## config.mk

```make
export PLATFORM = asap7
export DESIGN_NAME = fetch_stage
export DESIGN_NICKNAME = d
export VERILOG_FILES = /design/src/rtl/pipeline_pkg.sv /design/src/rtl/if_id_reg.sv /design/src/rtl/fetch_stage.sv
export SDC_FILE = /design/constraint.sdc
export NUM_CORES = 1
export LEC_CHECK = 0
export BUFFER_PORTS_ARGS = -buffer_cell BUFx2_ASAP7_75t_R
export CORE_MARGIN = 1
export CORE_UTILIZATION = 50
export CORNER = TC
export CTS_CLUSTER_SIZE = 10
export DETAILED_ROUTE_END_ITERATION = 10
export PLACE_DENSITY = 0.79
export SETUP_SLACK_MARGIN = 2.0
export SYNTH_ARGS = -nofsm -noshare
export SYNTH_HDL_FRONTEND = slang
export SYNTH_HIERARCHICAL = 1
export SYNTH_MINIMUM_KEEP_SIZE = 0
export SYNTH_SLANG_ARGS = --single-unit
```

## constraint.sdc

```tcl
# times in ps, capacitances in fF
create_clock -name clk -period 330 [get_ports clk]
set_input_delay 66 -clock clk [delete_from_list [all_inputs] [get_ports clk]]
set_output_delay 66 -clock clk [all_outputs]
set_load 3 [all_outputs]
```

## src/rtl/pipeline_pkg.sv

```systemverilog
// Shared types and constants for the fetch/decode boundary of the pipeline.
package pipeline_pkg;

  localparam int INSTR_W = 32;
  localparam int PC_W    = 32;

  localparam logic [INSTR_W-1:0] NOP_INSTR        = 32'h0000_0013;
  localparam logic [PC_W-1:0]    DEFAULT_RESET_PC = 32'h0000_0000;

  typedef struct packed {
    logic [INSTR_W-1:0] instr;
    logic [PC_W-1:0]    pc;
    logic [PC_W-1:0]    pc_plus4;
    logic               valid;
  } if_id_t;

endpackage

```

## src/rtl/if_id_reg.sv

```systemverilog
// IF/ID pipeline register: one-cycle latency, bubble beats hold beats load.
// Hold freezes contents and kill; a bubble keeps the PC fields but forces NOP.
module if_id_reg
  import pipeline_pkg::*;
#(
  parameter logic [INSTR_W-1:0] NOP = NOP_INSTR
) (
  input  logic   clk,
  input  logic   rst_n,
  input  logic   load,
  input  logic   bubble,
  input  logic   hold,
  input  if_id_t d,
  output if_id_t q,
  output logic   control_kill
);

  if_id_t ifid_q, ifid_d;
  logic   kill_q, kill_d;

  always_comb begin
    ifid_d = ifid_q;
    kill_d = kill_q;
    if (bubble) begin
      ifid_d.instr    = NOP;
      ifid_d.pc       = d.pc;
      ifid_d.pc_plus4 = d.pc_plus4;
      ifid_d.valid    = 1'b0;
      kill_d          = 1'b1;
    end else if (hold) begin
      ifid_d = ifid_q;
      kill_d = kill_q;
    end else if (load) begin
      ifid_d = d;
      kill_d = ~d.valid;
    end
  end

  always_ff @(posedge clk) begin
    if (!rst_n) begin
      ifid_q <= '{instr: NOP, pc: '0, pc_plus4: '0, valid: 1'b0};
      kill_q <= 1'b1;
    end else begin
      ifid_q <= ifid_d;
      kill_q <= kill_d;
    end
  end

  assign q            = ifid_q;
  assign control_kill = kill_q;

endmodule

```

## src/rtl/fetch_stage.sv

```systemverilog
// Fetch stage: PC register, next-PC select and statistics; fetch latency one cycle.
// Stall freezes everything; redirect overrides stall and inserts a single bubble.
module fetch_stage
  import pipeline_pkg::*;
#(
  parameter logic [PC_W-1:0]    RESET_PC = DEFAULT_RESET_PC,
  parameter logic [INSTR_W-1:0] NOP      = NOP_INSTR
) (
  input  logic               clk,
  input  logic               rst_n,
  input  logic               stall,
  input  logic               redirect,
  input  logic [PC_W-1:0]    redirect_pc,
  output logic [PC_W-1:0]    imem_addr,
  input  logic [INSTR_W-1:0] imem_rdata,
  output logic [INSTR_W-1:0] if_id_instr,
  output logic [PC_W-1:0]    if_id_pc,
  output logic [PC_W-1:0]    if_id_pc_plus4,
  output logic               if_id_valid,
  output logic               control_kill,
  output logic [31:0]        fetch_count,
  output logic [31:0]        flush_count
);

  logic [PC_W-1:0] pc_q, pc_d, pc_plus4;
  logic [31:0]     fetch_q, fetch_d, flush_q, flush_d;
  if_id_t          ifid_in, ifid_out;

  assign pc_plus4 = pc_q + 32'd4;

  always_comb begin
    pc_d    = pc_q;
    fetch_d = fetch_q;
    flush_d = flush_q;
    if (redirect) begin
      pc_d    = redirect_pc & ~32'h3;
      flush_d = flush_q + 32'd1;
    end else if (!stall) begin
      pc_d    = pc_plus4;
      fetch_d = fetch_q + 32'd1;
    end
  end

  always_ff @(posedge clk) begin
    if (!rst_n) begin
      pc_q    <= RESET_PC;
      fetch_q <= '0;
      flush_q <= '0;
    end else begin
      pc_q    <= pc_d;
      fetch_q <= fetch_d;
      flush_q <= flush_d;
    end
  end

  // Bubbles still record the PC that was squashed, which helps trace debug.
  assign ifid_in = '{instr: imem_rdata, pc: pc_q, pc_plus4: pc_plus4, valid: 1'b1};

  if_id_reg #(.NOP(NOP)) u_if_id_reg (
    .clk          (clk),
    .rst_n        (rst_n),
    .load         (~redirect & ~stall),
    .bubble       (redirect),
    .hold         (stall & ~redirect),
    .d            (ifid_in),
    .q            (ifid_out),
    .control_kill (control_kill)
  );

  assign imem_addr      = pc_q;
  assign if_id_instr    = ifid_out.instr;
  assign if_id_pc       = ifid_out.pc;
  assign if_id_pc_plus4 = ifid_out.pc_plus4;
  assign if_id_valid    = ifid_out.valid;
  assign fetch_count    = fetch_q;
  assign flush_count    = flush_q;

endmodule
```

-- Word level (Yosys, flattened, before mapping)
Index checks and enable logic that the tools add are counted.
- bits in latches: 0
- bits in registers: 194
- memories kept: 0
- memory bits (writable): 0
- ROM bits: 0
- input port bits: 68
- shift operators: 0
- reduce and logical (&&, ||, !) cells: 5
- $lt $le $gt $ge: 0
- mux-type cells: 5
- $add $sub $neg: 3
- bitwise logic cells: 6
- div/mod/pow operators: 0
- equality and inequality tests: 2
- multipliers: 0
- operators by type and width (kind ; count):
    65-bit 2-to-1 mux ; 3
    32-bit by 1-bit adder with 32-bit output, second input constant ; 2
    32-bit 2-to-1 mux ; 2
    32-bit by 3-bit adder with 32-bit output, second input constant ; 1
    2-bit AND reduction ; 3
    1-bit NOT ; 4
    1-bit bitwise AND ; 2
    2-bit by 1-bit inequality test with 1-bit output, second input constant ; 1
    2-bit inequality test, second input constant ; 1
    2-bit nonzero test ; 1
    2-bit OR reduction ; 1

-- Logic depth before layout (Yosys ltp)
Gate-level depths: netlist of run 1.
- depth in word-level cells: 5
- mapped depth: 9

-- Cells and area by module
The synthesis of run 1 kept the hierarchy.
- by module, submodules not included (module ; sequential area each (µm²) ; area an instance (µm²) ; cells an instance ; instances):
    fetch_stage ; 27.410 ; 79.738 ; 660 ; 1
    if_id_reg ; 28.577 ; 61.848 ; 500 ; 1

-- Worst setup path before layout of run 1
Ideal clock, no wire load.
- path kind: flip-flop to flip-flop
- start point: register pc_q[2], in the netlist imem_addr[2]
- end point: register u_if_id_reg.ifid_q, in the netlist u_if_id_reg/q[29]
- cell stages (with the launch flop): 9
- arrival: 321.6 ps
- clock period less this slack: 339.5 ps
- setup slack: -9.5 ps
- cell sequence: DFFHQNx1 -> OR5x1 -> OR3x1 -> BUFx6f -> OR4x1 -> OAI21x1 -> AND2x2 -> AND2x2 -> OA21x2
- longest elaborated chain between the ends: 4
- ends and longest elaborated chain (item ; RTL line ; RTL):
    start: declaration ; fetch_stage.sv:25 ; logic [PC_W-1:0] pc_q, pc_d, pc_plus4;
    start signal: assignment ; fetch_stage.sv:50 ; pc_q <= pc_d;
    32-bit by 3-bit adder with 32-bit output (*) ; fetch_stage.sv:29 ; assign pc_plus4 = pc_q + 32'd4;
    named net pc_plus4[28] ; fetch_stage.sv:25 ;
    65-bit 2-to-1 mux ; if_id_reg.sv:33 ; end else if (load) begin
    65-bit 2-to-1 mux ; if_id_reg.sv:30 ; end else if (hold) begin
    65-bit 2-to-1 mux (*) ; if_id_reg.sv:24 ; if (bubble) begin
    end signal: assignment ; if_id_reg.sv:41 ; ifid_q <= '{instr: NOP, pc: '0, pc_plus4: '0, valid: 1'b0};
    end signal: assignment ; if_id_reg.sv:44 ; ifid_q <= ifid_d;
    end: declaration ; if_id_reg.sv:18 ; if_id_t ifid_q, ifid_d;
Mark *: on every way through the listed nets, which the timed path passes. The rest lies on a longest branch. The select of a mux whose other input is x is not followed.
A chain may end at the register's enable or synchronous reset.

-- Final worst setup path of run 1
- start point: register pc_q[6], in the netlist imem_addr[6]
- end point: register u_if_id_reg.ifid_q, in the netlist u_if_id_reg/q[19]
Same word-level chain as after synthesis.

==> results of run 1 <==
==> layer usage <==
| metal | vias to the layer above | global-route usage (%) |
|---|---|---|
| M1 | 4311 | - |
| M2 | 5645 | 23.6 |
| M3 | 603 | 20.5 |
| M4 | 168 | 3.66 |
| M5 | 0 | 3.44 |
| M6 | 0 | 0 |
| M7 | - | 0 |
==> flip-flops by register name, indices dropped and copies added (netlist names) <==
signal / count
u_if_id_reg/q: 97
u_if_id_reg/control_kill: 1
flush_count: 32
fetch_count: 32
imem_addr: 30
==> worst max path at each step <==
stage / start / to / slack, ps / cells past startpoint
global placement: stall / u_if_id_reg/q[65] / -7 / 9
global route: fetch_count[22] / fetch_count[22] / 3 / 2
CTS: fetch_count[22] / fetch_count[22] / 13 / 2
finish: imem_addr[6] / u_if_id_reg/q[19] / 14 / 8
floorplan: imem_addr[2] / u_if_id_reg/q[29] / -10 / 8
detailed placement: stall / u_if_id_reg/q[69] / -6 / 9
==> synthesized netlist by cell type (2+ instances only) <==
library cell  count
AND2x2          112
AND3x1           48
AND5x1            2
AO21x1           60
AO31x2            4
AO32x1            8
AOI211x1          3
AOI21x1           6
BUFx2            56
BUFx3             2
BUFx6f           16
DFFHQNx1        192
INVx1           198
NAND2x1          27
NOR2x1           77
NOR3x1            4
OA211x2          38
OA21x2           97
OA31x2            2
OAI21x1          25
OR2x2            22
OR3x1            55
OR4x1            46
OR5x1            10
XNOR2x2          36
==> stage by stage <==
stage | util [%] | worst slack (ps) | cells
after floorplan | - | -9.54 | 1166
after global placement | 58.3 | -6.55 | 1538
after detailed placement | 58.3 | -5.58 | 1538
after CTS | 60.4 | 12.7 | 1570
after global routing | 60.4 | 2.71 | 1570
final | 60.4 | 13.9 | 1570
==> cells by family after synthesis <==
group	synth area share, %
other	0.0618
flip-flops	39.5
AND/OR/NAND/NOR	26.2
AO/OA/AOI/OAI	19.0
buffers and inverters	11.0
XOR/XNOR	4.19
==> layout make-up <==
class	instances	area [um^2]	share of cell area, %
multi-input cells	692	70.0	41.2
flip-flops and latches	192	56.0	33.0
repair buffers	323	25.2	14.8
inverters	199	8.72	5.14
clock buffers	23	4.75	2.80
well taps	124	3.62	2.13
clock inverters	9	1.22	0.721
tie cells	8	0.350	0.206
==> power by group <==
group	total [mW]	switching, mW	internal, mW
combinational	0.217	0.113	0.105
sequential	0.731	0.0155	0.715
clock	0.598	0.281	0.317
total	1.55	0.409	1.14
==> metrics, run 1 <==
Final nets=1501; Yosys reg bits=192; H-tree depth=4; Placement Cell Area=164 um^2; status=completed; total track usage=10.5%; Remaining DRCs=0; hold_buf cts=0; largest net degree at the start of global routing=71; hpwl dp=2340 um; post_cts resized=0; crit path launch type=flip-flop; final setup vio count=0; WHS Endpoint=u_if_id_reg/q[73]; Site Rows=62; highest metal used=M5; synth warn=33; Die Wd=18.8 um; CP peak stage delay=56 ps; cell area after layout=170 um^2; synthesized area per cell=0.122 um^2; hold slack=8.71 ps; CP endpoint kind=flip-flop; power density over the cells=9110 nW/um^2; drt first-iter violations=327; worst hold stages=2; fin crit period=316 ps; CP Max Fanout=5; Fillers=1494; cell taking the most area after synthesis=DFFHQNx1; M2 wire length=1240 um; number of port buffers=257; Pwr Total=1.55 mW; TritonCTS clock tree=done; Pleak=170 nW; final WL=3140 um; reg-to-reg critical path startpoint=imem_addr[6]; Worst Reg2Reg Path Length in Cells=8; Detail Route Antenna Nets=0; routed wl M4=292 um; cell count after synthesis=1160; Crit path required time=410 ps; Pins Over Slew Limit=0; Final Hold Vio Count=0; f_max=3.16 GHz; share of cells above drive strength 1=46.5%; Avg WL per Cell=2.00 um; CP top delay family=simple AND/OR/NAND/NOR gates; async set-reset flop share out of synthesis=0%; sequential-to-total area share from yosys stat=39.5%; critical-path cell list=BUFx3, OR4x1, OR3x1, BUFx3, OR3x1, AND2x2, AND2x2, OA21x2; crit share post-route=95.8%; largest cells by area after synthesis=DFFHQNx1 (40%), OA21x2 (7.0%), AND2x2 (6.9%); Worst Hold Class=in2reg; TritonCTS Buffers=17; kind of critical path=reg2reg; Synth Cell Area=142 um^2; DR vias=10700; top_reg_cell synth=DFFHQNx1; clock-pin slew on the worst setup and hold paths=20 ps; TNS Setup=0 ps; DR vias/cell=6.83; CTS root buf=BUFx4; R2R setup slack=14 ps; Worst-Margin Slew=104 ps; most common cell after layout, fill and taps aside=BUFx2; post-synth top area share=39.5%; first-pass GRT wire length=4890 um; clock sinks=192; core area=281 um^2; I/O pin count=262; Distinct cells, synth=39; Max VDD drop=3.68 mV; RSZ-0062 raised after global routing=no; DRT Pass-1 Iters=4; Routed M3 length=1470 um; GRT Residual Overflow=0; area grow syn2layout=19.9%; vias in the first global route=9987; Worst-Skew Late Latency=88 ps; worst reg2reg endpoint=u_if_id_reg/q[19]; # Max-Cap Violations=0; CP Buf/Inv Count=2; Antenna diodes=0; total setup buffers inserted after CTS=0; CTS Buffer Depth=2; crit path DAT=396 ps; Die Area=354 um^2; die height=18.8 um; slowest CP cell=DFFHQNx1; skew final=6.90 ps; routability cong.=0.574; Starting Density=50.4%; Worst Min Path Start=imem_rdata[8]; most frequent cells in the layout=BUFx2 (257), INVx1 (198), DFFHQNx1 (192); Max-slew headroom=67.6%
Power figures use the tool's default switching activity.
==> run 2, diff against run 1 <==
--- a/config.mk
+++ b/config.mk
@@ -7,14 +7,12 @@
 export LEC_CHECK = 0
 export BUFFER_PORTS_ARGS = -buffer_cell BUFx2_ASAP7_75t_R
 export CORE_MARGIN = 1
-export CORE_UTILIZATION = 50
+export CORE_UTILIZATION = 49
 export CORNER = TC
 export CTS_CLUSTER_SIZE = 10
 export DETAILED_ROUTE_END_ITERATION = 10
-export PLACE_DENSITY = 0.79
+export PLACE_DENSITY = 0.78
 export SETUP_SLACK_MARGIN = 2.0
 export SYNTH_ARGS = -nofsm -noshare
 export SYNTH_HDL_FRONTEND = slang
-export SYNTH_HIERARCHICAL = 1
-export SYNTH_MINIMUM_KEEP_SIZE = 0
 export SYNTH_SLANG_ARGS = --single-unit
==> metrics, run 2 <==
status=completed; CTS root buf=BUFx4; hpwl dp=2220 um; DRT Pass-1 Iters=4; max reg flops=93; crit path DAT=387 ps; async set-reset flop share out of synthesis=0%; I/O pin count=262; Detail Route Antenna Nets=0; critical-path cell list=OR5x1, OR5x2, BUFx3, OR4x1, NAND2x1, AND3x2; Final Hold Vio Count=0; M2 wire length=1200 um; Final WS setup=14.1 ps; Final Util=60.6%; clock-pin slew on the worst setup and hold paths=21 ps; Fillers=1405; Worst-Margin Slew=129 ps; share of cells above drive strength 1=44.5%; Finished Layout Cells=1470; routability cong.=0.591; final setup vio count=0; routed wl M4=300 um; Synth Cell Area=132 um^2; reg-to-reg critical path startpoint=fetch_count[2]; Site Rows=60; GRT Residual Overflow=0; Max VDD drop=5.39 mV; Yosys reg bits=188; Final nets=1405; skew final=8.39 ps; Remaining DRCs=0; sequential-to-total area share from yosys stat=41.6%; DR vias=10300; hold slack=8.68 ps; cell taking the most area after synthesis=DFFHQNx1; slowest CP cell=OR5x2; CP peak stage delay=75 ps; register share of total power=47.6%; Worst Hold Class=in2reg; synth cell count leaders=INVx1 (193), DFFHQNx1 (188), AND3x1 (78), OA211x2 (78), AO21x1 (74); CP Buf/Inv Count=1; Crit path required time=401 ps; Routed M3 length=1380 um; R2R setup slack=14 ps; fin crit period=316 ps; CP endpoint kind=flip-flop; Pleak=155 nW; internal power=1.06 mW; Die Wd=18.4 um; drt first-iter violations=206; core area=265 um^2; final WL=3020 um; top_reg_cell synth=DFFHQNx1; Die Area=338 um^2; synth warn=1; Placement Setup Slack=-19.1 ps; clock sinks=188; synthesized area per cell=0.122 um^2; Sw Share=29.4%; post_cts resized=0; Pins Over Slew Limit=0; total setup buffers inserted after CTS=0; Max-slew headroom=59.5%; Antenna diodes=0; # Max-Cap Violations=0; RSZ-0062 raised after global routing=no; die height=18.4 um; most frequent cells in the layout=BUFx2 (251), INVx1 (191), DFFHQNx1 (188); most common cell after layout, fill and taps aside=BUFx2; part of the power in combinational logic=14.4%; Avg WL per Cell=2.05 um; post-synth top area share=41.6%; H-tree depth=4; first-pass GRT wire length=4780 um; crit share post-route=95.7%; Starting Density=49.7%; f_max=3.17 GHz; largest net degree at the start of global routing=77; Placement Cell Area=154 um^2; crit path launch type=flip-flop; Distinct cells, synth=32; Worst-Skew Late Latency=89 ps; total track usage=10.6%; dpl cells=1438; worst reg2reg endpoint=fetch_count[23]; Worst Reg2Reg Path Length in Cells=6; kind of critical path=reg2reg; area grow syn2layout=21.9%; cell area after layout=161 um^2; DR vias/cell=7.00; TritonCTS Buffers=17; worst hold stages=2; TritonCTS clock tree=done; largest cells by area after synthesis=DFFHQNx1 (42%), OA211x2 (6.9%), INVx1 (6.4%); CTS Buffer Depth=2; sw power=442 uW; cell count after synthesis=1077; Worst Min Path Start=redirect_pc[5]; WHS Endpoint=imem_addr[5]; most frequent cell after synthesis=INVx1; power density over the cells=9360 nW/um^2; CP top delay family=simple AND/OR/NAND/NOR gates; number of port buffers=253; CP Max Fanout=12; clock network power share=38.0%; hold_buf cts=0; vias in the first global route=9639
[run 2: changes by cell type after synthesis, sizes merged, moves of 11 or more]
cell / change
OA211: +40
OR4: -11
OR2: +31
NOR2: -61
AO21: +15
OA21: -58
AND2: -65
AND3: +31
[run 2: worst register-to-register path: stages, from the launching register on]
cell	delay [ps]
DFFHQNx1	54
OR5x1	53
OR5x2	75
BUFx3	33
OR4x1	43
NAND2x1	14
AND3x2	28
[run 2: worst max path at each step]
stage	depth (start not counted)	slack, ps	start	end
after CTS	5	12	fetch_count[1]	fetch_count[31]
final	6	14	fetch_count[2]	fetch_count[23]
after global routing	6	6	fetch_count[2]	fetch_count[23]
after detailed placement	7	-19	stall	fetch_count[23]
after global placement	7	-17	stall	fetch_count[23]
after floorplan	6	5	stall	fetch_count[23]
[run 2: power groups by stage]
| stage | registers [mW] | logic [mW] | clock network (mW) |
|---|---|---|---|
| after floorplan | 0.743 | 0.155 | 0 |
| after global placement | 0.741 | 0.216 | 0 |
| after detailed placement | 0.742 | 0.217 | 0 |
| after CTS | 0.716 | 0.217 | 0.576 |
| after global routing | 0.716 | 0.227 | 0.596 |
| final | 0.716 | 0.216 | 0.571 |
[run 2: through the flow]
step / TNS [ps] / total power, mW
2_1_floorplan: 0 / 0.898
5_1_grt: 0 / 1.54
3_3_place_gp: -111 / 0.957
3_5_place_dp: -145 / 0.958
6_report: 0 / 1.50
4_1_cts: 0 / 1.51
[run 2: kinds of logic after synthesis]
group           Yosys count  share of synthesized area (%)
simple gates            351                           24.4
buf+inv                 267                           10.6
compound gates          235                           19.0
flops                   188                           41.6
xor+xnor                 35                           4.26
other cells               1                         0.0332
[run 2: layout make-up]
class	instances	area (um^2)	share of cell area, %
Multi-Input combinational cell	621	62.8	39.1
Sequential cell	188	54.8	34.2
Timing Repair Buffer	310	23.8	14.8
Inverter	193	8.47	5.28
Tap cell	120	3.50	2.18
Clock buffer	18	3.48	2.17
Clock inverter	14	3.46	2.15
Tie cell	6	0.262	0.164
[run 2: per-layer routing]
layer | part of all wire (%) | track usage [%] | vias to the layer above
M1 | - | - | 4091
M2 | 40 | 25.3 | 5417
M3 | 46 | 20.0 | 620
M4 | 10 | 3.34 | 156
M5 | 4.7 | 3.45 | 0
M6 | 0 | 0 | 0
M7 | 0 | 0 | -
==> run 3, diff against run 2 <==
--- a/config.mk
+++ b/config.mk
@@ -7,11 +7,10 @@
 export LEC_CHECK = 0
 export BUFFER_PORTS_ARGS = -buffer_cell BUFx2_ASAP7_75t_R
 export CORE_MARGIN = 1
-export CORE_UTILIZATION = 49
+export CORE_UTILIZATION = 35
 export CORNER = TC
 export CTS_CLUSTER_SIZE = 10
 export DETAILED_ROUTE_END_ITERATION = 10
-export PLACE_DENSITY = 0.78
 export SETUP_SLACK_MARGIN = 2.0
 export SYNTH_ARGS = -nofsm -noshare
 export SYNTH_HDL_FRONTEND = slang
==> metrics, run 3 (synthesis results as in run 2) <==
status=completed; H-tree depth=4; fin crit period=316 ps; total setup buffers inserted after CTS=0; reg-to-reg critical path startpoint=fetch_count[1]; clock-pin slew on the worst setup and hold paths=20 ps; I/O pin count=262; Worst Hold Class=in2reg; share of cells above drive strength 1=45.2%; largest net degree at the start of global routing=71; DRT Pass-1 Iters=4; Remaining DRCs=0; drt first-iter violations=204; CP Max Fanout=13; DR vias=10300; Worst-Margin Slew=130 ps; routability cong.=0.557; skew final=6.01 ps; clock sinks=188; Placement Cell Area=156 um^2; final setup vio count=0; WHS Endpoint=u_if_id_reg.q[65]; Pleak=159 nW; R2R setup slack=14 ps; Detail Route Antenna Nets=0; total track usage=8.70%; Crit path required time=403 ps; Placement Setup Slack=-22.0 ps; Site Rows=71; hold slack=9.52 ps; cell area after layout=162 um^2; core area=371 um^2; DR vias/cell=6.81; most frequent cells in the layout=BUFx2 (254), INVx1 (191), DFFHQNx1 (188); Fillers=1937; crit share post-route=95.9%; CP peak stage delay=75 ps; Antenna diodes=0; # Max-Cap Violations=0; slowest CP cell=OR5x2; crit path DAT=389 ps; power density over the cells=9460 nW/um^2; Worst Reg2Reg Path Length in Cells=6; worst hold stages=4; kind of critical path=reg2reg; Pins Over Slew Limit=0; crit path launch type=flip-flop; Max VDD drop=2.84 mV; Worst-Skew Late Latency=88 ps; f_max=3.16 GHz; die height=21.4 um; Final Hold Vio Count=0; critical-path cell list=OR5x1, OR5x2, BUFx3, OR4x1, NAND2x1, AND3x2; most common cell after layout, fill and taps aside=BUFx2; first-pass GRT wire length=5050 um; GRT Residual Overflow=0; Final WS setup=13.6 ps; RSZ-0062 raised after global routing=no; final WL=3310 um; CTS Buffer Depth=2; CTS root buf=BUFx4; TritonCTS Buffers=17; Avg WL per Cell=2.20 um; Starting Density=35.5%; vias in the first global route=9513; hpwl dp=2480 um; Final nets=1421; number of port buffers=253; Worst Min Path Start=imem_rdata[0]; Max-slew headroom=59.5%; Die Area=458 um^2; TritonCTS clock tree=done; Die Wd=21.4 um; worst reg2reg endpoint=fetch_count[23]; Final Util=43.7%; max reg flops=93; area grow syn2layout=23.2%; CP endpoint kind=flip-flop
==> run 3: changes by cell type in the layout (fill, tap and decap cells not counted), moves of 3 or more <==
cell	previous run	this run
INVx6	0	3
BUFx3	54	62
BUFx6f	5	12
INVx8	3	0
BUFx2	251	254
==> run 3: final cells by class <==
class / instances / area, um^2 / area share, %
tie cells: 6 / 0.262 / 0.162
inverters: 193 / 8.47 / 5.22
clock inverters: 7 / 1.20 / 0.737
multi-input cells: 621 / 62.8 / 38.7
repair buffers: 326 / 25.5 / 15.8
clock buffers: 24 / 4.91 / 3.03
well taps: 142 / 4.14 / 2.55
flip-flops and latches: 188 / 54.8 / 33.8
==> run 3: what timing repair did <==
item	CTS	global route
hold endpoints to repair	0	1
resized for setup	0	1
setup endpoints to repair	0	3
hold buffers	0	1
==> run 3: per-layer routing <==
| layer | up-vias | GRT usage (%) | routed length [um] |
|---|---|---|---|
| M1 | 4122 | - | - |
| M5 | 0 | 2.93 | 150 |
| M7 | - | 0 | 0 |
| M2 | 5399 | 20.1 | 1370 |
| M4 | 150 | 3.62 | 319 |
| M6 | 0 | 0 | 0 |
| M3 | 585 | 16.1 | 1470 |
==> run 3: how the worst max path moves through the flow <==
| stage | startpoint | end | cells after the start |
|---|---|---|---|
| 2_1_floorplan | stall | fetch_count[23] | 6 |
| 3_3_place_gp | stall | fetch_count[23] | 7 |
| 3_5_place_dp | stall | fetch_count[29] | 6 |
| 4_1_cts | fetch_count[1] | fetch_count[31] | 5 |
| 5_1_grt | fetch_count[1] | fetch_count[23] | 6 |
| 6_report | fetch_count[1] | fetch_count[23] | 6 |
==> run 3: metrics by stage <==
stage	instances	setup TNS [ps]	total power [mW]
2_1_floorplan	1082	0	0.898
4_1_cts	1506	0	1.55
3_5_place_dp	1475	-173	0.966
3_3_place_gp	1475	-153	0.966
5_1_grt	1507	0	1.58
6_report	1507	0	1.53
==> run 3: where the power goes <==
group / internal, mW / switching [mW]
registers: 0.704 / 0.0123
logic: 0.107 / 0.117
clock network: 0.323 / 0.270
==> run 3: critical path: cells and delay by family, from the launching register on <==
family | cells | cell delay [ps]
flops | 1 | 56
simple gates | 5 | 211
buf+inv | 1 | 31
